This run uses the ASAP7 PDK with modified .lib files. The gates' delay, capacitance and power values were changed, so the results differ from those of the original ASAP7. The other PDK files (.lef, .gds, wire RC) are unchanged.

`config.mk`:
```
export PLATFORM = asap7
export DESIGN_NAME = alu_share_arbiter_flat
export DESIGN_NICKNAME = d
export VERILOG_FILES = /design/src/rtl/alu_share_if.sv /design/src/rtl/alu_share_arbiter.sv /design/src/flat_wrapper.sv
export SDC_FILE = /design/constraint.sdc
export NUM_CORES = 1
export LEC_CHECK = 0
export ABC_AREA = 1
export BUFFER_PORTS_ARGS = -buffer_cell BUFx2_ASAP7_75t_R
export CORE_UTILIZATION = 51
export CORNER = WC
export DETAILED_ROUTE_END_ITERATION = 10
export PLACE_DENSITY = 0.83
export REMOVE_ABC_BUFFERS = 1
export SLEW_MARGIN = 20
export SYNTH_ARGS = -nofsm -noshare
export SYNTH_HDL_FRONTEND = slang
export SYNTH_SLANG_ARGS = --single-unit
export WC_NLDM_LIB_FILES = /design/modified/asap7sc7p5t_AO_RVT_SS_nldm_211120.lib /design/modified/asap7sc7p5t_INVBUF_RVT_SS_nldm_220122.lib /design/modified/asap7sc7p5t_OA_RVT_SS_nldm_211120.lib /design/modified/asap7sc7p5t_SIMPLE_RVT_SS_nldm_211120.lib /design/modified/asap7sc7p5t_SEQ_RVT_SS_nldm_220123.lib
```
`constraint.sdc`:
```
# times in ps, capacitances in fF
create_clock -name clk -period 265 [get_ports clk]
set_input_delay 0 -clock clk [delete_from_list [all_inputs] [get_ports clk]]
set_output_delay 0 -clock clk [all_outputs]
set_load 2 [all_outputs]
```
`src/rtl/alu_share_if.sv`:
```
// Requester-side bundle of the shared-ALU arbiter: request issue and response return.
// Operands, op codes and handshakes are packed per requester index.
interface alu_share_if #(
  parameter int unsigned WIDTH = 32,
  parameter int unsigned N_REQ = 2
);
  logic [N_REQ-1:0]       req_valid;
  logic [N_REQ-1:0]       req_ready;
  logic [N_REQ*WIDTH-1:0] req_a;
  logic [N_REQ*WIDTH-1:0] req_b;
  logic [N_REQ*3-1:0]     req_op;
  logic [N_REQ-1:0]       rsp_valid;
  logic [N_REQ-1:0]       rsp_ready;
  logic [WIDTH-1:0]       rsp_result;
  logic                   rsp_zero;
  logic                   rsp_err;

  modport master (
    output req_valid, req_a, req_b, req_op, rsp_ready,
    input  req_ready, rsp_valid, rsp_result, rsp_zero, rsp_err
  );

  modport slave (
    input  req_valid, req_a, req_b, req_op, rsp_ready,
    output req_ready, rsp_valid, rsp_result, rsp_zero, rsp_err
  );
endinterface

```
`src/rtl/alu_share_arbiter.sv`:
```
// Round-robin arbiter sharing one combinational ALU among N_REQ requesters.
// Each op runs IDLE (grant) -> ISSUE (ALU evaluates) -> RESP (result held until accepted).
module alu_share_arbiter #(
  parameter int unsigned WIDTH = 32,
  parameter int unsigned N_REQ = 2
) (
  input  logic             clk,
  input  logic             reset,
  alu_share_if.slave       bus,
  output logic [WIDTH-1:0] alu_a,
  output logic [WIDTH-1:0] alu_b,
  output logic [2:0]       alu_ctrl,
  input  logic [WIDTH-1:0] alu_result,
  input  logic             alu_zero
);

  localparam int unsigned PTR_W = (N_REQ > 1) ? $clog2(N_REQ) : 1;

  localparam logic [1:0] IDLE  = 2'd0;
  localparam logic [1:0] ISSUE = 2'd1;
  localparam logic [1:0] RESP  = 2'd2;

  logic [1:0]       state;
  logic [1:0]       state_nx;
  logic [PTR_W-1:0] rr_ptr;
  logic [PTR_W-1:0] owner;
  logic [PTR_W-1:0] scan_idx;
  logic [PTR_W-1:0] grant_idx;
  logic             grant_found;
  logic             op_legal;

  // First pending requester at or after rr_ptr, wrapping modulo N_REQ.
  always_comb begin
    grant_found = 1'b0;
    grant_idx   = '0;
    scan_idx    = '0;
    for (int unsigned k = 0; k < N_REQ; k++) begin
      scan_idx = PTR_W'((32'(rr_ptr) + k) % N_REQ);
      if (!grant_found && bus.req_valid[scan_idx]) begin
        grant_found = 1'b1;
        grant_idx   = scan_idx;
      end
    end
  end

  always_comb begin
    op_legal = 1'b0;
    case (alu_ctrl)
      3'b000, 3'b001, 3'b010, 3'b011, 3'b101: op_legal = 1'b1;
      default:                                op_legal = 1'b0;
    endcase
  end

  always_ff @(posedge clk) begin
    if (reset) state <= IDLE;
    else       state <= state_nx;
  end

  // Next state plus the combinational grant strobe (only ever high in IDLE).
  always_comb begin
    state_nx      = state;
    bus.req_ready = '0;
    case (state)
      IDLE: begin
        if (grant_found) begin
          bus.req_ready = N_REQ'(1) << grant_idx;
          state_nx      = ISSUE;
        end
      end
      ISSUE: state_nx = RESP;
      RESP: begin
        if (bus.rsp_ready[owner]) state_nx = IDLE;
      end
      default: state_nx = IDLE;
    endcase
  end

  // Operand latch on grant, result capture at end of ISSUE, release on handshake.
  always_ff @(posedge clk) begin
    if (reset) begin
      rr_ptr         <= '0;
      owner          <= '0;
      alu_a          <= '0;
      alu_b          <= '0;
      alu_ctrl       <= '0;
      bus.rsp_valid  <= '0;
      bus.rsp_result <= '0;
      bus.rsp_zero   <= 1'b0;
      bus.rsp_err    <= 1'b0;
    end else begin
      case (state)
        IDLE: begin
          if (grant_found) begin
            alu_a    <= bus.req_a[32'(grant_idx)*WIDTH +: WIDTH];
            alu_b    <= bus.req_b[32'(grant_idx)*WIDTH +: WIDTH];
            alu_ctrl <= bus.req_op[32'(grant_idx)*3 +: 3];
            owner    <= grant_idx;
            rr_ptr   <= (grant_idx == PTR_W'(N_REQ - 1)) ? '0 : grant_idx + PTR_W'(1);
          end
        end
        ISSUE: begin
          bus.rsp_result <= alu_result;
          bus.rsp_zero   <= alu_zero;
          bus.rsp_err    <= !op_legal;
          bus.rsp_valid  <= N_REQ'(1) << owner;
        end
        RESP: begin
          if (bus.rsp_ready[owner]) bus.rsp_valid <= '0;
        end
        default: ;
      endcase
    end
  end

endmodule

```
`src/flat_wrapper.sv`:
```
// flat-port wrapper written by rule: the top's interface ports become plain ports
module alu_share_arbiter_flat 
#(
  parameter int unsigned WIDTH = 32,
  parameter int unsigned N_REQ = 2
)
  (clk, reset, alu_a, alu_b, alu_ctrl, alu_result, alu_zero, bus_req_valid, bus_req_a, bus_req_b, bus_req_op, bus_rsp_ready, bus_req_ready, bus_rsp_valid, bus_rsp_result, bus_rsp_zero, bus_rsp_err);
  alu_share_if #(.WIDTH(WIDTH), .N_REQ(N_REQ)) bus_i ();
  input  logic clk;
  input  logic reset;
  output logic [WIDTH-1:0] alu_a;
  output logic [WIDTH-1:0] alu_b;
  output logic [2:0] alu_ctrl;
  input  logic [WIDTH-1:0] alu_result;
  input  logic alu_zero;
  input wire logic [$bits(bus_i.req_valid)-1:0] bus_req_valid;
  input wire logic [$bits(bus_i.req_a)-1:0] bus_req_a;
  input wire logic [$bits(bus_i.req_b)-1:0] bus_req_b;
  input wire logic [$bits(bus_i.req_op)-1:0] bus_req_op;
  input wire logic [$bits(bus_i.rsp_ready)-1:0] bus_rsp_ready;
  output wire logic [$bits(bus_i.req_ready)-1:0] bus_req_ready;
  output wire logic [$bits(bus_i.rsp_valid)-1:0] bus_rsp_valid;
  output wire logic [$bits(bus_i.rsp_result)-1:0] bus_rsp_result;
  output wire logic [$bits(bus_i.rsp_zero)-1:0] bus_rsp_zero;
  output wire logic [$bits(bus_i.rsp_err)-1:0] bus_rsp_err;
  assign bus_i.req_valid = bus_req_valid;
  assign bus_i.req_a = bus_req_a;
  assign bus_i.req_b = bus_req_b;
  assign bus_i.req_op = bus_req_op;
  assign bus_i.rsp_ready = bus_rsp_ready;
  assign bus_req_ready = bus_i.req_ready;
  assign bus_rsp_valid = bus_i.rsp_valid;
  assign bus_rsp_result = bus_i.rsp_result;
  assign bus_rsp_zero = bus_i.rsp_zero;
  assign bus_rsp_err = bus_i.rsp_err;
  alu_share_arbiter #(.WIDTH(WIDTH), .N_REQ(N_REQ)) u_core (.clk(clk), .reset(reset), .bus(bus_i), .alu_a(alu_a), .alu_b(alu_b), .alu_ctrl(alu_ctrl), .alu_result(alu_result), .alu_zero(alu_zero));
endmodule
```
`asap7_excerpts/config.mk`:
```
# Some lines of asap7/config.mk
# A value set with ?= is a default, which the design's own settings replace.
export DONT_USE_CELLS          = *x1p*_ASAP7* *xp*_ASAP7*
export DONT_USE_CELLS          += SDF* ICG*
export MIN_ROUTING_LAYER       ?= M2
export MIN_CLK_ROUTING_LAYER   ?= M4
export MAX_ROUTING_LAYER       ?= M7
```
`asap7_excerpts/tech.lef`:
```
# Some lines of asap7/lef/asap7_tech_1x_201209.lef
LAYER M2
  TYPE ROUTING ;
  DIRECTION HORIZONTAL ;
  WIDTH 0.018 ;
  PITCH 0.045 0.036 ;
END M2
LAYER M3
  TYPE ROUTING ;
  DIRECTION VERTICAL ;
  PITCH 0.036 ;
  WIDTH 0.018 ;
END M3
LAYER M4
  TYPE ROUTING ;
  DIRECTION HORIZONTAL ;
  PITCH 0.048 ;
  WIDTH 0.024 ;
END M4
LAYER M5
  TYPE ROUTING ;
  DIRECTION VERTICAL ;
  PITCH 0.048 ;
  WIDTH 0.024 ;
END M5
LAYER M6
  TYPE ROUTING ;
  DIRECTION HORIZONTAL ;
  PITCH 0.064 ;
  WIDTH 0.032 ;
END M6
LAYER M7
  TYPE ROUTING ;
  DIRECTION VERTICAL ;
  PITCH 0.064 ;
  WIDTH 0.032 ;
  TYPE ROUTING ;
  DIRECTION VERTICAL ;
END M7
# Some lines of asap7/lef/asap7sc7p5t_28_R_1x_220121a.lef
SITE asap7sc7p5t
  CLASS CORE ;
  SIZE 0.054 BY 0.270 ;
END asap7sc7p5t
```
`asap7_excerpts/setRC.tcl`:
```
# Some lines of asap7/setRC.tcl
# kohm/um and fF/um, for estimates until the routed wires are extracted.
set_layer_rc -layer M2 -resistance 4.62311E-02 -capacitance 1.84542E-01
set_layer_rc -layer M3 -resistance 3.63251E-02 -capacitance 1.53955E-01
set_layer_rc -layer M4 -resistance 2.03083E-02 -capacitance 1.89434E-01
set_layer_rc -layer M5 -resistance 1.93005E-02 -capacitance 1.71593E-01
set_layer_rc -layer M6 -resistance 1.18619E-02 -capacitance 1.76146E-01
set_layer_rc -layer M7 -resistance 1.25311E-02 -capacitance 1.47030E-01
set_wire_rc -signal -resistance 3.23151E-02 -capacitance 1.73323E-01
set_wire_rc -clock -resistance 5.13971E-02 -capacitance 1.44549E-01
```
`asap7_excerpts/modified/cells.lib`:
```
/* modified .lib: these are not the original PDK's values */
/* Excerpt of the modified library that the flow read. It holds, for a selection of cell families,
   the type with the most instances after synthesis (run 1). It also covers part of the worst setup
   path after layout (run 1). Delay tables are given for some arcs of that path, cut to the rows and
   columns near its slews and loads. Further tables are examples, with their first few index points
   only. Units and nominal conditions, the same in each file, are given once. Everything else is
   left out. */
/* /design/modified/asap7sc7p5t_AO_RVT_SS_nldm_211120.lib (modified) */
library (asap7sc7p5t_AO_RVT_SS_nldm_211120) {
  delay_model : table_lookup;
  capacitive_load_unit (1,ff);
  leakage_power_unit : "1pW";
  time_unit : "1ps";
  voltage_unit : "1V";
  input_threshold_pct_fall : 50;
  input_threshold_pct_rise : 50;
  nom_voltage : 0.63;
  output_threshold_pct_fall : 50;
  output_threshold_pct_rise : 50;
  slew_lower_threshold_pct_fall : 10;
  slew_lower_threshold_pct_rise : 10;
  slew_upper_threshold_pct_fall : 90;
  slew_upper_threshold_pct_rise : 90;
  lu_table_template (delay_template_7x7_x1) {
    variable_1 : input_net_transition;
    variable_2 : total_output_net_capacitance;
  }
  power_lut_template (power_template_7x7_x1) {
    variable_1 : input_transition_time;
    variable_2 : total_output_net_capacitance;
  }
  cell (AOI21x1_ASAP7_75t_R) {
    area : 0.11664;
    leakage_power () {
      value : 1863.03;
    }
    pin (Y) {
      direction : output;
      function : "(!A1 * !B) + (!A2 * !B)";
      timing () {
        related_pin : "A2";
        timing_sense : negative_unate;
        timing_type : combinational;
        cell_rise (delay_template_7x7_x1) {
          index_1 ("5, 10, 20");
          index_2 ("0.36, 0.72, 1.44, 2.88");
          values ( \
            "9.7585, 11.5736, 15.1675, 22.3054", \
            "10.8479, 12.6783, 16.2843, 23.4466", \
            "12.8107, 14.6812, 18.2862, 25.4913" \
          );
        }
      }
      internal_power () {
        related_pin : "B";
        when : "(!A1 * !A2)";
        rise_power (power_template_7x7_x1) {
          index_1 ("5, 10");
          index_2 ("0.36, 0.72, 1.44");
          values ( \
            "0.298971, 0.302632, 0.306194", \
            "0.293819, 0.295761, 0.3008" \
          );
        }
      }
    }
    pin (A1) {
      direction : input;
      capacitance : 1.25593;
      rise_capacitance : 1.24539;
      fall_capacitance : 1.25593;
    }
    pin (A2) {
      direction : input;
      capacitance : 1.08013;
      rise_capacitance : 1.08013;
      fall_capacitance : 1.07739;
    }
    pin (B) {
      direction : input;
      capacitance : 1.30095;
      rise_capacitance : 1.30095;
      fall_capacitance : 1.29837;
    }
  }
}
/* /design/modified/asap7sc7p5t_INVBUF_RVT_SS_nldm_220122.lib (modified) */
library (asap7sc7p5t_INVBUF_RVT_SS_nldm_211120) {
  lu_table_template (delay_template_7x7_x1) {
    variable_1 : input_net_transition;
    variable_2 : total_output_net_capacitance;
  }
  power_lut_template (power_template_7x7_x1) {
    variable_1 : input_transition_time;
    variable_2 : total_output_net_capacitance;
  }
  cell (BUFx2_ASAP7_75t_R) {
    area : 0.0729;
    leakage_power () {
      value : 2093.35;
    }
    pin (Y) {
      direction : output;
      function : "A";
      timing () {
        related_pin : "A";
        timing_sense : positive_unate;
        timing_type : combinational;
        cell_rise (delay_template_7x7_x1) {
          index_1 ("20, 40, 80");
          index_2 ("1.44, 2.88");
          values ( \
            "18.2372, 21.4539", \
            "22.3882, 25.6175", \
            "28.605, 31.9253" \
          );
        }
      }
    }
    pin (A) {
      direction : input;
      capacitance : 0.491305;
      rise_capacitance : 0.491305;
      fall_capacitance : 0.491184;
    }
  }
  cell (INVx1_ASAP7_75t_R) {
    area : 0.04374;
    leakage_power () {
      value : 558.655;
    }
    pin (Y) {
      direction : output;
      function : "!A";
      timing () {
        related_pin : "A";
        timing_sense : negative_unate;
        timing_type : combinational;
        cell_rise (delay_template_7x7_x1) {
          index_1 ("10, 20, 40");
          index_2 ("1.44, 2.88, 5.76");
          values ( \
            "13.7971, 21.5805, 37.0445", \
            "16.8242, 24.6251, 40.0709", \
            "22.534, 31.0009, 46.4913" \
          );
        }
      }
      internal_power () {
        related_pin : "A";
        rise_power (power_template_7x7_x1) {
          index_1 ("5, 10");
          index_2 ("0.72, 1.44");
          values ( \
            "0.168746, 0.171351", \
            "0.163922, 0.167635" \
          );
        }
      }
    }
    pin (A) {
      direction : input;
      capacitance : 0.775546;
      rise_capacitance : 0.775546;
      fall_capacitance : 0.77467;
    }
  }
}
/* /design/modified/asap7sc7p5t_OA_RVT_SS_nldm_211120.lib (modified) */
library (asap7sc7p5t_OA_RVT_SS_nldm_211120) {
  lu_table_template (delay_template_7x7_x1) {
    variable_1 : input_net_transition;
    variable_2 : total_output_net_capacitance;
  }
  cell (OA21x2_ASAP7_75t_R) {
    area : 0.10206;
    leakage_power () {
      value : 1796.89;
    }
    pin (Y) {
      direction : output;
      function : "(A1 * B) + (A2 * B)";
    }
    pin (A1) {
      direction : input;
      capacitance : 0.738727;
      rise_capacitance : 0.731997;
      fall_capacitance : 0.738727;
    }
    pin (A2) {
      direction : input;
      capacitance : 0.781811;
      rise_capacitance : 0.781811;
      fall_capacitance : 0.780689;
    }
    pin (B) {
      direction : input;
      capacitance : 0.765516;
      rise_capacitance : 0.765516;
      fall_capacitance : 0.756788;
    }
  }
  cell (OAI21x1_ASAP7_75t_R) {
    area : 0.11664;
    pin (Y) {
      direction : output;
      function : "(!A1 * !A2) + (!B)";
      timing () {
        related_pin : "A2";
        timing_sense : negative_unate;
        timing_type : combinational;
        cell_fall (delay_template_7x7_x1) {
          index_1 ("20, 40, 80");
          index_2 ("0.72, 1.44, 2.88, 5.76");
          values ( \
            "9.1015, 11.1325, 14.9646, 22.6681", \
            "11.5202, 13.8648, 18.1703, 25.9578", \
            "15.027, 18.0805, 23.2749, 32.1452" \
          );
        }
      }
    }
    pin (A1) {
      direction : input;
      capacitance : 1.48067;
      rise_capacitance : 1.48067;
      fall_capacitance : 1.46661;
    }
    pin (A2) {
      direction : input;
      capacitance : 1.25909;
      rise_capacitance : 1.25909;
      fall_capacitance : 1.2564;
    }
    pin (B) {
      direction : input;
      capacitance : 1.68129;
      rise_capacitance : 1.67996;
      fall_capacitance : 1.68129;
    }
  }
}
/* /design/modified/asap7sc7p5t_SIMPLE_RVT_SS_nldm_211120.lib (modified) */
library (asap7sc7p5t_SIMPLE_RVT_SS_nldm_211120) {
  lu_table_template (delay_template_7x7_x1) {
    variable_1 : input_net_transition;
    variable_2 : total_output_net_capacitance;
  }
  cell (AND2x2_ASAP7_75t_R) {
    area : 0.08748;
    leakage_power () {
      value : 2393.97;
    }
    pin (Y) {
      direction : output;
      function : "(A * B)";
      timing () {
        related_pin : "A";
        timing_sense : positive_unate;
        timing_type : combinational;
        cell_rise (delay_template_7x7_x1) {
          index_1 ("5, 10, 20");
          index_2 ("1.44, 2.88, 5.76");
          values ( \
            "22.9486, 27.55, 35.6546", \
            "24.105, 28.7042, 36.8144", \
            "26.2295, 30.8143, 38.922" \
          );
        }
      }
    }
    pin (A) {
      direction : input;
      capacitance : 0.456446;
      rise_capacitance : 0.456446;
      fall_capacitance : 0.445897;
    }
    pin (B) {
      direction : input;
      capacitance : 0.500196;
      rise_capacitance : 0.499686;
      fall_capacitance : 0.500196;
    }
  }
  cell (NAND2x1_ASAP7_75t_R) {
    area : 0.08748;
    leakage_power () {
      value : 938.308;
    }
    pin (Y) {
      direction : output;
      function : "(!A) + (!B)";
      timing () {
        related_pin : "A";
        timing_sense : negative_unate;
        timing_type : combinational;
        cell_rise (delay_template_7x7_x1) {
          index_1 ("5, 10");
          index_2 ("0.72, 1.44");
          values ( \
            "11.4731, 15.1111", \
            "12.7333, 16.4025" \
          );
        }
      }
    }
    pin (A) {
      direction : input;
      capacitance : 0.943397;
      rise_capacitance : 0.943397;
      fall_capacitance : 0.910268;
    }
    pin (B) {
      direction : input;
      capacitance : 0.942933;
      rise_capacitance : 0.942839;
      fall_capacitance : 0.942933;
    }
  }
  cell (NOR2x1_ASAP7_75t_R) {
    area : 0.08748;
    leakage_power () {
      value : 1027.92;
    }
    pin (Y) {
      direction : output;
      function : "(!A * !B)";
      timing () {
        related_pin : "B";
        timing_sense : negative_unate;
        timing_type : combinational;
        cell_rise (delay_template_7x7_x1) {
          index_1 ("40, 80, 160");
          index_2 ("0.72, 1.44");
          values ( \
            "15.9847, 20.9523", \
            "19.8247, 26.3582", \
            "24.1004, 33.0131" \
          );
        }
      }
    }
    pin (A) {
      direction : input;
      capacitance : 0.940205;
      rise_capacitance : 0.913092;
      fall_capacitance : 0.940205;
    }
    pin (B) {
      direction : input;
      capacitance : 0.955654;
      rise_capacitance : 0.955654;
      fall_capacitance : 0.953931;
    }
  }
  cell (OR3x1_ASAP7_75t_R) {
    area : 0.08748;
    leakage_power () {
      value : 636.922;
    }
    pin (Y) {
      direction : output;
      function : "(A) + (B) + (C)";
      timing () {
        related_pin : "A";
        timing_sense : positive_unate;
        timing_type : combinational;
        cell_rise (delay_template_7x7_x1) {
          index_1 ("5, 10");
          index_2 ("0.72, 1.44");
          values ( \
            "10.3954, 13.029", \
            "11.3378, 13.9843" \
          );
        }
      }
    }
    pin (A) {
      direction : input;
      capacitance : 0.801801;
      rise_capacitance : 0.801801;
      fall_capacitance : 0.800721;
    }
    pin (B) {
      direction : input;
      capacitance : 0.745918;
      rise_capacitance : 0.736291;
      fall_capacitance : 0.745918;
    }
    pin (C) {
      direction : input;
      capacitance : 0.746679;
      rise_capacitance : 0.733635;
      fall_capacitance : 0.746679;
    }
  }
}
/* /design/modified/asap7sc7p5t_SEQ_RVT_SS_nldm_220123.lib (modified) */
library (asap7sc7p5t_SEQ_RVT_SS_nldm_220123) {
  lu_table_template (delay_template_7x7) {
    variable_1 : input_net_transition;
    variable_2 : total_output_net_capacitance;
  }
  power_lut_template (passive_power_template_7x1) {
    variable_1 : input_transition_time;
  }
  cell (DFFHQNx1_ASAP7_75t_R) {
    area : 0.2916;
    leakage_power () {
      value : 1825.98;
    }
    pin (QN) {
      direction : output;
      function : "IQN";
      timing () {
        related_pin : "CLK";
        timing_sense : non_unate;
        timing_type : rising_edge;
        cell_fall (delay_template_7x7) {
          index_1 ("10, 20, 40");
          index_2 ("1.44, 2.88");
          values ( \
            "71.1541, 82.936", \
            "74.411, 86.1844", \
            "80.5559, 92.3319" \
          );
        }
      }
    }
    pin (CLK) {
      direction : input;
      capacitance : 0.607428;
      rise_capacitance : 0.607331;
      fall_capacitance : 0.607428;
      internal_power () {
        when : "(!D * !QN)";
        fall_power (passive_power_template_7x1) {
          index_1 ("5, 10, 20");
          values ( \
            "0.67244, 0.669307, 0.663202" \
          );
        }
      }
    }
    pin (D) {
      direction : input;
      capacitance : 0.713627;
      rise_capacitance : 0.713627;
      fall_capacitance : 0.705374;
    }
    ff (IQN,IQNN) {
      clocked_on : "CLK";
      next_state : "!D";
    }
  }
}
```
Results with the modified .lib:
; Use of the excerpt's cells after synthesis (run 1)
[synth_cell_usage]
columns = cell_type, n, area_um2
row1 = INVx1, 245, 10.716
row2 = AOI21x1, 138, 16.096
row3 = DFFHQNx1, 107, 31.201
row4 = NAND2x1, 73, 6.386
row5 = OA21x2, 70, 7.144
row6 = NOR2x1, 70, 6.124
row7 = OAI21x1, 69, 8.048
row8 = BUFx2, 33, 2.406
row9 = OR3x1, 3, 0.262
row10 = AND2x2, 1, 0.087
row11 = types not in the excerpt (10), 30, 3.645
row12 = all cells, 839, 92.116

; Slew, load and delay along the final worst setup path (run 1)
; With extracted wires. A load is pins plus wire; the timer also models wire resistance, so a delay can differ from the table's value at that load.
[layout_path_start]
path_type = flip-flop to flip-flop
launch_clock_arrival_ps = 59.7
[layout_arcs]
columns = cell_type, pins, edges, input_wire_delay_ps, input_transition_ps, load_fF, arc_delay_ps, out_arrival_ps
row1 = DFFHQNx1, CLK to QN, rise to fall, 0.0, 34.5, 1.68, 80.7, 140.4
row2 = INVx1, A to Y, fall to rise, 0.1, 38.6, 1.98, 25.2, 165.8
row3 = OAI21x1, A2 to Y, rise to fall, 0.2, 32.0, 1.81, 13.8, 179.8
row4 = BUFx6f, A to Y, fall to fall, 0.1, 16.5, 3.64, 17.2, 197.1
row5 = BUFx3, A to Y, fall to fall, 0.2, 8.4, 15.57, 28.6, 225.9
row6 = NOR2x1, B to Y, fall to rise, 5.0, 42.6, 1.37, 20.8, 251.7
row7 = OAI21x1, A2 to Y, rise to fall, 0.1, 26.1, 0.74, 9.9, 261.7
row8 = BUFx2, A to Y, fall to fall, 0.1, 12.2, 1.32, 18.1, 279.9
row9 = AOI21x1, A2 to Y, fall to rise, 0.2, 8.7, 0.97, 13.6, 293.7
row10 = BUFx2, A to Y, rise to rise, 0.1, 31.7, 1.23, 20.2, 314.0
[layout_capture]
arrival_ps = 314.1
t_required_ps = 310.6
setup_slack_ps = -3.5

Results with the modified .lib:
==> results.cfg, run 1 <==
[detailed_routing]
drt-initial-drc-count = 190
postRouteAntennaNets = 0
routedWlPerCell_um = 2.078
vias_per_cell = 6.321
wl_m4_um = 485
wl_m3_um = 1760
num_vias = 10290
wl_m2_um = 953
route.detailed.drc = 0
totalWireLength_um = 3381
firstDrtPassIters = 4

[sta]
setup_viol = 6
setup_tns_ps = -12.25
finalHoldViolCount = 0
fmax_mhz = 3724
fin_skew_ps = 4.670
post-route-min-period_ps = 268.5
relSlewSlack_pct = 52.88
setup_ws_ps = -3.516
tightest_slew_ps = 150.8
min_period_over_period_pct = 101.3
final_max_slew_viol_count = 0
rsz0062_at_grt = yes

[cts]
cts_sinks = 107
clk_root_buffer_cell = BUFx4
clock_latency_ps = 60
clockBufferDepth = 2
numCtsBuffers = 9
tritoncts = built
htree_levels = 3
clk_pin_slew_worst_paths_ps = 34

[outcome]
violations = setup timing
status = complete, but fails checks

[die]
dieArea_sq_um = 238.4
rows = 49
die_h_um = 15.44
start_util_pct = 51.99
io_pins = 278
die_w_um = 15.44
design.core.area_sq_um = 177.2

[synth]
syn-cell-area_sq_um = 92.12
synth.distinct_cells = 20
syn_inst = 839
synth.ff_latch_count = 107
syn_area_per_cell_sq_um = 0.1098
yosysSeqAreaShare_pct = 33.87
yosys_warnings = 1

[placement]
port-buffer-count = 277
dp_cells = 1190
dpl-instance-area_sq_um = 113.8
gp_congestion = 0.5455
place_hpwl_um = 1701

[flow_run]
max_cap_viol_count = 0

[cells_and_area]
drive_above_1_share_pct = 53.96
layout_commonest_cell = BUFx2
final-instance-count-excl-fill = 1627
fin_area_sq_um = 147.6
final_cell_mix = BUFx2 (686), INVx1 (244), AOI21x1 (138), DFFHQNx1 (107), NAND2x1 (72)
syn2layout_area_growth_pct = 60.21
fill_cells = 568
diodes = 0
regArea_sq_um = 31.20
final_nets = 1699
multi_input_area_sq_um = 44.89

[global_route]
grt_pass1_wl_um = 4239
overflow = 0
grtUsageTotal_pct = 13.62
grt_pass1_vias = 8936
grt_max_degree = 73

[pwr]
power.static_leakage_nw = 1731
p_per_area_nw_per_um2 = 10750
peakVddDrop_mv = 4.394

[hold_path]
hold_class = primary input to flip-flop

[critical_path]
crit_slowest_cell = DFFHQNx1
worstPathMaxFanout = 12
path_class = flip-flop to flip-flop
start_kind = flip-flop
max_stage_delay_ps = 81
worstPathArrival_ps = 314
cp-end-kind = flip-flop
path_cells = INVx1 > OAI21x1 > BUFx6f > BUFx3 > NOR2x1 > OAI21x1 > BUFx2 > AOI21x1 > BUFx2
worst_ep_required_time_ps = 311
[path summary, 6_finish.rpt]
check / startpoint / end / slack [ps] / depth (start not counted)
hold / removal: bus_req_a[58] / u_core.alu_a[26]$_SDFFE_PP0P_ / 3 / 6
hold reg to reg: u_core.alu_a[3]$_SDFFE_PP0P_ / u_core.alu_a[3]$_SDFFE_PP0P_ / 87 / 3
setup / recovery: u_core.rr_ptr$_SDFFE_PP0P_ / u_core.alu_b[14]$_SDFFE_PP0P_ / -4 / 9
setup reg to reg: u_core.rr_ptr$_SDFFE_PP0P_ / u_core.alu_b[14]$_SDFFE_PP0P_ / -4 / 9
[layout make-up]
| class | count | share of cell area [%] |
|---|---|---|
| multi-input combinational | 429 | 30.42 |
| clock inverter | 1 | 0.04940 |
| tap | 98 | 1.936 |
| inverter | 247 | 7.360 |
| timing repair buffer | 732 | 37.92 |
| clock buffer | 13 | 1.176 |
| sequential | 107 | 21.14 |
[logic make-up after synthesis]
logic type / after synthesis / synth area share (%)
compound gates: 280 / 34.31
simple gates: 149 / 14.29
buf+inv: 303 / 17.52
flops: 107 / 33.87
[critical path: cells and delay by family (launching register included)]
family | cells | cell delay (ps)
flip-flops | 1 | 81
AO/OA/AOI/OAI | 3 | 37
AND/OR/NAND/NOR | 1 | 21
buffers and inverters | 5 | 109
[cell usage after synthesis]
library cell  number  share of area (%)
INVx1            245                 12
BUFx2             33                2.6
AOI21x1          138                 17
NAND3x1            1               0.17
OR3x1              3               0.28
BUFx12f            1               0.28
BUFx3              9               0.85
OA211x2            2               0.25
DFFHQNx1         107                 34
INVx3              1              0.079
BUFx4f             2               0.25
BUFx6f            11                1.7
NAND2x1           73                6.9
AND2x2             1              0.095
INVx2              1              0.063
NOR2x1            70                6.6
OAI21x1           69                8.7
OA21x2            70                7.8
AO21x1             1              0.095
NOR2x2             1               0.16
[state kept, by name, indices dropped and copies added (netlist names)]
signal and flops:
u_core.alu_a 32, u_core.alu_b 32, u_core.alu_ctrl 3, u_core.bus.rsp_err 1, u_core.bus.rsp_result 32, u_core.bus.rsp_valid 2
u_core.bus.rsp_zero 1, u_core.owner 1, u_core.rr_ptr 1, u_core.state 2
[metrics by stage]
step	hold slack, ps	util [%]	total power [mW]	worst slack, ps
after detailed placement	21.59	64.24	1.137	20.18
after CTS	-25.42	75.73	1.499	1.920
after global routing	2.004	83.29	1.613	-10.23
after floorplan	-8.155	-	0.9827	-292.0
final	3.480	83.29	1.587	-3.516
after global placement	21.49	64.24	1.134	22.30
[layer usage]
metal | part of all wire [%] | GRT usage [%] | vias up
M3 | 52 | 27.82 | 968
M6 | 0 | 0 | 0
M7 | 0 | 0 | -
M1 | - | - | 3875
M4 | 14 | 6.912 | 178
M2 | 28 | 26.92 | 5264
M5 | 5.4 | 4.778 | 0
[power by group]
group          total (mW)  internal (mW)  switching, mW
combinational       0.633          0.344          0.288
clock               0.296          0.143          0.153
sequential          0.658          0.642         0.0151
[timing repair]
item	in CTS	in global routing
setup buffers	7	3
setup endpoints to repair	2	16
endpoints found under the hold margin	106	95
resized for setup	0	7
hold buffers	246	165
pin swaps	1	2
Power figures use the tool's default switching activity.
==> inputs of run 2 (changes only) <==
--- a/constraint.sdc
+++ b/constraint.sdc
@@ -4,2 +4,2 @@
 set_output_delay 0 -clock clk [all_outputs]
-set_load 2 [all_outputs]
+set_load 0.5 [all_outputs]
Results with the modified .lib:
==> run 2 against run 1 <==
The flow now finishes without violations. Non-clock buffer count grew 2. Final area increased by 0.12%. Critical path depth is the same. Final cell count is 0.12% higher. First-iteration DRC count decreased by 15%. Combinational power shrank 3%. Critical path type unchanged.
==> results.cfg, run 2 (synthesized netlist as in run 1, its figures left out) <==
[critical_path]
path_delay_family = buffers and inverters
max_stage_delay_ps = 81
path_class = flip-flop to flip-flop
start_kind = flip-flop
path_cells = INVx1 > OAI21x1 > BUFx6f > BUFx6f > BUFx3 > NOR2x1 > OAI21x1 > BUFx2 > AOI21x1
crit_slowest_cell = DFFHQNx1
worst_ep_required_time_ps = 305
worstPathMaxFanout = 14
cp-end-kind = flip-flop
worstPathArrival_ps = 303
critical_path_buf_inv_count = 5

[placement]
port-buffer-count = 277
gp_congestion = 0.5455
place_ws_ps = 20.18
place_hpwl_um = 1701

[pwr]
p_per_area_nw_per_um2 = 10600
peakVddDrop_mv = 4.406
power.static_leakage_nw = 1736
power_mw = 1.567

[flow_run]
max_cap_viol_count = 0

[cells_and_area]
final_nets = 1701
multi_input_area_sq_um = 44.83
diodes = 0
syn2layout_area_growth_pct = 60.40
utilization_pct = 83.39
reg_top3 = u_core.alu_a: 32 flops, u_core.alu_b: 32 flops, u_core.bus.rsp_result: 32 flops
layout_commonest_cell = BUFx2
regArea_sq_um = 31.20
fill_cells = 577
drive_above_1_share_pct = 53.95
final_cell_mix = BUFx2 (686), INVx1 (244), AOI21x1 (138), DFFHQNx1 (107), NAND2x1 (72)

[die]
die_h_um = 15.44
io_pins = 278
die_w_um = 15.44
design.core.area_sq_um = 177.2
dieArea_sq_um = 238.4
rows = 49
start_util_pct = 51.99

[cts]
tritoncts = built
htree_levels = 3
cts_sinks = 107
numCtsBuffers = 9
clk_pin_slew_worst_paths_ps = 34
clock_latency_ps = 60
clockBufferDepth = 2
clk_root_buffer_cell = BUFx4

[sta]
relSlewSlack_pct = 64.15
setup_ws_ps = 1.591
post-route-min-period_ps = 263.4
min_period_over_period_pct = 99.40
finalHoldViolCount = 0
tightest_slew_ps = 114.7
fmax_mhz = 3796
final_max_slew_viol_count = 0
fin_skew_ps = 4.358
setup_viol = 0

[global_route]
grt_pass1_vias = 8930
grt_pass1_wl_um = 4233
grt_max_degree = 73
grtUsageTotal_pct = 13.60
overflow = 0

[detailed_routing]
vias_per_cell = 6.307
totalWireLength_um = 3414
drt-initial-drc-count = 161
routedWlPerCell_um = 2.096
postRouteAntennaNets = 0
route.detailed.drc = 0
firstDrtPassIters = 4
num_vias = 10270

[hold_path]
hold_class = primary input to flip-flop

[outcome]
status = complete, no violations
-- run 2: final cells by class --
type                    instances  share of cell area [%]
clock buffers                  13                   1.174
clock inverters                 1                 0.04934
inverters                     247                   7.351
multi-input cells             429                   30.34
flip-flops and latches        107                   21.12
well taps                      98                   1.934
repair buffers                734                   38.03
-- run 2: stage by stage --
stage | setup TNS (ps) | instance area (sq um) | hold WS [ps] | std cells
global placement | 0 | 113.8 | 21.49 | 1190
finish | 0 | 147.8 | 3.894 | 1629
global route | -37.74 | 147.8 | 2.267 | 1629
floorplan | -23793 | 86.82 | -8.155 | 783
CTS | 0 | 134.0 | -25.42 | 1455
detailed placement | 0 | 113.8 | 21.59 | 1190
-- run 2: path summary, 6_finish.rpt --
path / from / to / slack, ps / cells past startpoint
worst min-delay path: bus_req_b[54] / u_core.alu_b[22]$_SDFFE_PP0P_ / 4 / 7
worst min register to register: u_core.alu_a[3]$_SDFFE_PP0P_ / u_core.alu_a[3]$_SDFFE_PP0P_ / 87 / 3
worst max register to register: u_core.rr_ptr$_SDFFE_PP0P_ / u_core.alu_b[15]$_SDFFE_PP0P_ / 2 / 9
worst max-delay path: u_core.rr_ptr$_SDFFE_PP0P_ / u_core.alu_b[15]$_SDFFE_PP0P_ / 2 / 9
-- run 2: worst min-delay path, cell delays in order --
cell	delay, ps
BUFx2	15
INVx1	9
NOR2x1	13
OAI21x1	10
BUFx2	15
AOI21x1	8
BUFx2	16
-- run 2: what timing repair did --
item                       CTS  global route
gates cloned                 0             0
setup buffers                5             7
hold buffers               246           165
resized for setup            0             6
pin swaps                    1             2
setup endpoints to repair    2            10
hold endpoints to repair   105            95
-- run 2: per-layer routing --
metal | up-vias | wire (um) | GRT usage [%] | share of wire, %
M5 | 0 | 167 | 4.778 | 4.9
M1 | 3879 | - | - | -
M7 | - | 0 | 0 | 0
M3 | 980 | 1782 | 27.79 | 52
M4 | 171 | 515 | 6.912 | 15
M2 | 5244 | 950 | 26.83 | 28
M6 | 0 | 0 | 0 | 0
-- run 2: power breakdown --
| group | total (mW) | internal (mW) | switching [mW] |
|---|---|---|---|
| Sequential | 0.658 | 0.642 | 0.0151 |
| Combinational | 0.613 | 0.344 | 0.267 |
| Clock | 0.296 | 0.143 | 0.153 |
==> inputs of run 3 (changes only) <==
- CORE_UTILIZATION: 51 -> 46
- PLACE_DENSITY: 0.83 -> 0.79
- clock period: 265 -> 210 ps (I/O delays scaled with it)
Results with the modified .lib:
==> run 3 against run 2 <==
The flow now finishes with violations (setup timing). Global-route usage increased by 1.6 points. Die area increased by 9.4%. Sequential share of layout area decreased by 2.1 points. Final cell count increased by 4.8%. Non-clock buffer count increased by 71. Largest power group is now combinational cells.
==> results.cfg, run 3 (synthesized netlist as in run 1, its figures left out) <==
[outcome]
status = complete, but fails checks
violations = setup timing

[cells_and_area]
layout_commonest_cell = BUFx2
syn2layout_area_growth_pct = 78.13
final_nets = 1772
reg_top3 = u_core.alu_a: 32 flops, u_core.alu_b: 32 flops, u_core.bus.rsp_result: 32 flops
fin_area_sq_um = 164.1
drive_above_1_share_pct = 60.79
final_cell_mix = BUFx2 (691), INVx1 (242), AOI21x1 (138), DFFHQNx1 (107)
diodes = 0

[cts]
clk_root_buffer_cell = BUFx4
clock_latency_ps = 63
cts_sinks = 107
tritoncts = built
clk_pin_slew_worst_paths_ps = 39
htree_levels = 3
clockBufferDepth = 2
numCtsBuffers = 9

[die]
start_util_pct = 46.55
dieArea_sq_um = 260.9
die_w_um = 16.15
rows = 52
design.core.area_sq_um = 197.9
io_pins = 278
die_h_um = 16.15

[hold_path]
hold_end = u_core.alu_a[8]$_SDFFE_PP0P_
min-delay-start = bus_req_a[8]
holdPathStages = 7
hold_class = primary input to flip-flop

[critical_path]
r2r-start = u_core.rr_ptr$_SDFFE_PP0P_
start_kind = flip-flop
crit_slowest_cell = DFFHQNx1
worst_ep_required_time_ps = 250
reg2reg_depth = 9
cp-end-kind = flip-flop
r2r-end = u_core.alu_b[12]$_SDFFE_PP0P_
path_class = flip-flop to flip-flop
max_stage_delay_ps = 80
path_cells = INVx1 > OAI21x1 > BUFx10 > BUFx3 > BUFx12f > BUFx12f > NOR2x2 > OAI21x1 > AOI21x1
worstPathArrival_ps = 302
worstPathMaxFanout = 7
r2r_slack_ps = -52

[detailed_routing]
totalWireLength_um = 3895
postRouteAntennaNets = 0
route.detailed.drc = 0
highest_layer = M7
routedWlPerCell_um = 2.280
wl_m4_um = 514
firstDrtPassIters = 4
wl_m2_um = 1091
vias_per_cell = 6.393
num_vias = 10920
drt-initial-drc-count = 132
wl_m3_um = 2040

[global_route]
grt_pass1_wl_um = 5000
grt_pass1_vias = 9720
overflow = 0
grtUsageTotal_pct = 15.21
grt_max_degree = 52

[placement]
dpl-instance-area_sq_um = 118.4
port-buffer-count = 277
place_hpwl_um = 1822
gp_congestion = 0.5553
place_ws_ps = -15.97

[sta]
setup_ws_ps = -52.37
finalHoldViolCount = 0
fmax_mhz = 3811
fin_skew_ps = 6.687
post-route-min-period_ps = 262.4
setup_tns_ps = -3534
final_max_slew_viol_count = 0
relSlewSlack_pct = 50.91
rsz0062_at_grt = yes
tightest_slew_ps = 157.1
setup_viol = 109
min_period_over_period_pct = 124.9

[pwr]
peakVddDrop_mv = 5.371
p_per_area_nw_per_um2 = 12840
p_clk_share_pct = 17.1
swShare_pct = 29.30
p_seq_share_pct = 39.3
power_mw = 2.107
switching_power_mw = 0.6174
pwr-share-comb_pct = 43.5
power.static_leakage_nw = 2020
p_int_mw = 1.488

[flow_run]
max_cap_viol_count = 0
run 3: how the worst max path moves through the flow:
stage	startpoint	end	slack, ps	depth (start not counted)
finish	u_core.rr_ptr$_SDFFE_PP0P_	u_core.alu_b[12]$_SDFFE_PP0P_	-52	9
global route	u_core.rr_ptr$_SDFFE_PP0P_	bus_req_ready[0]	-59	7
CTS	u_core.rr_ptr$_SDFFE_PP0P_	bus_req_ready[1]	-47	6
detailed placement	u_core.state[1]$_SDFFE_PP0P_	u_core.alu_a[8]$_SDFFE_PP0P_	-16	6
global placement	u_core.state[1]$_SDFFE_PP0P_	u_core.alu_a[21]$_SDFFE_PP0P_	-14	6
floorplan	u_core.rr_ptr$_SDFFE_PP0P_	u_core.alu_a[0]$_SDFFE_PP0P_	-347	4
run 3: per-layer routing:
metal  global-route usage (%)  vias to the layer above
M1                          -                     4023
M2                      28.11                     5613
M3                      32.48                     1047
M4                      7.516                      229
M5                      5.920                        4
M6                          0                        4
M7                          0                        -
run 3: critical path, delay by kind of cell (launching register included):
kind,cells,cell delay [ps]
simple gates,1,15
flops,1,80
compound gates,3,40
buf+inv,5,95
run 3: area by class of cell:
class,count,area (sq um)
multi-input combinational,429,49.15
tap,104,3.033
sequential,107,31.20
fill,602,33.80
inverter,247,10.98
timing repair buffer,805,67.96
clock inverter,6,0.5832
clock buffer,10,1.181
run 3: per-stage QoR:
step / hold WS [ps] / instances / util [%]
final: 2.280 / 1708 / 82.92
after global routing: 0.6776 / 1708 / 82.92
after CTS: -24.80 / 1539 / 75.88
after detailed placement: 21.66 / 1232 / 59.85
after global placement: 21.51 / 1232 / 59.85
after floorplan: -8.155 / 783 / -
run 3: power by group through the flow:
stage,clock (mW),combinational [mW],sequential [mW]
finish,0.361,0.917,0.829
detailed placement,0,0.603,0.854
global placement,0,0.599,0.854
global route,0.372,0.938,0.830
CTS,0.359,0.799,0.827
floorplan,0,0.359,0.854
run 3: what timing repair did:
action	CTS	global route
pin swaps	28	32
hold buffers	258	160
setup endpoints to repair	108	109
resized for setup	148	29
endpoints found under the hold margin	107	80
gates cloned	11	5
setup buffers	23	9
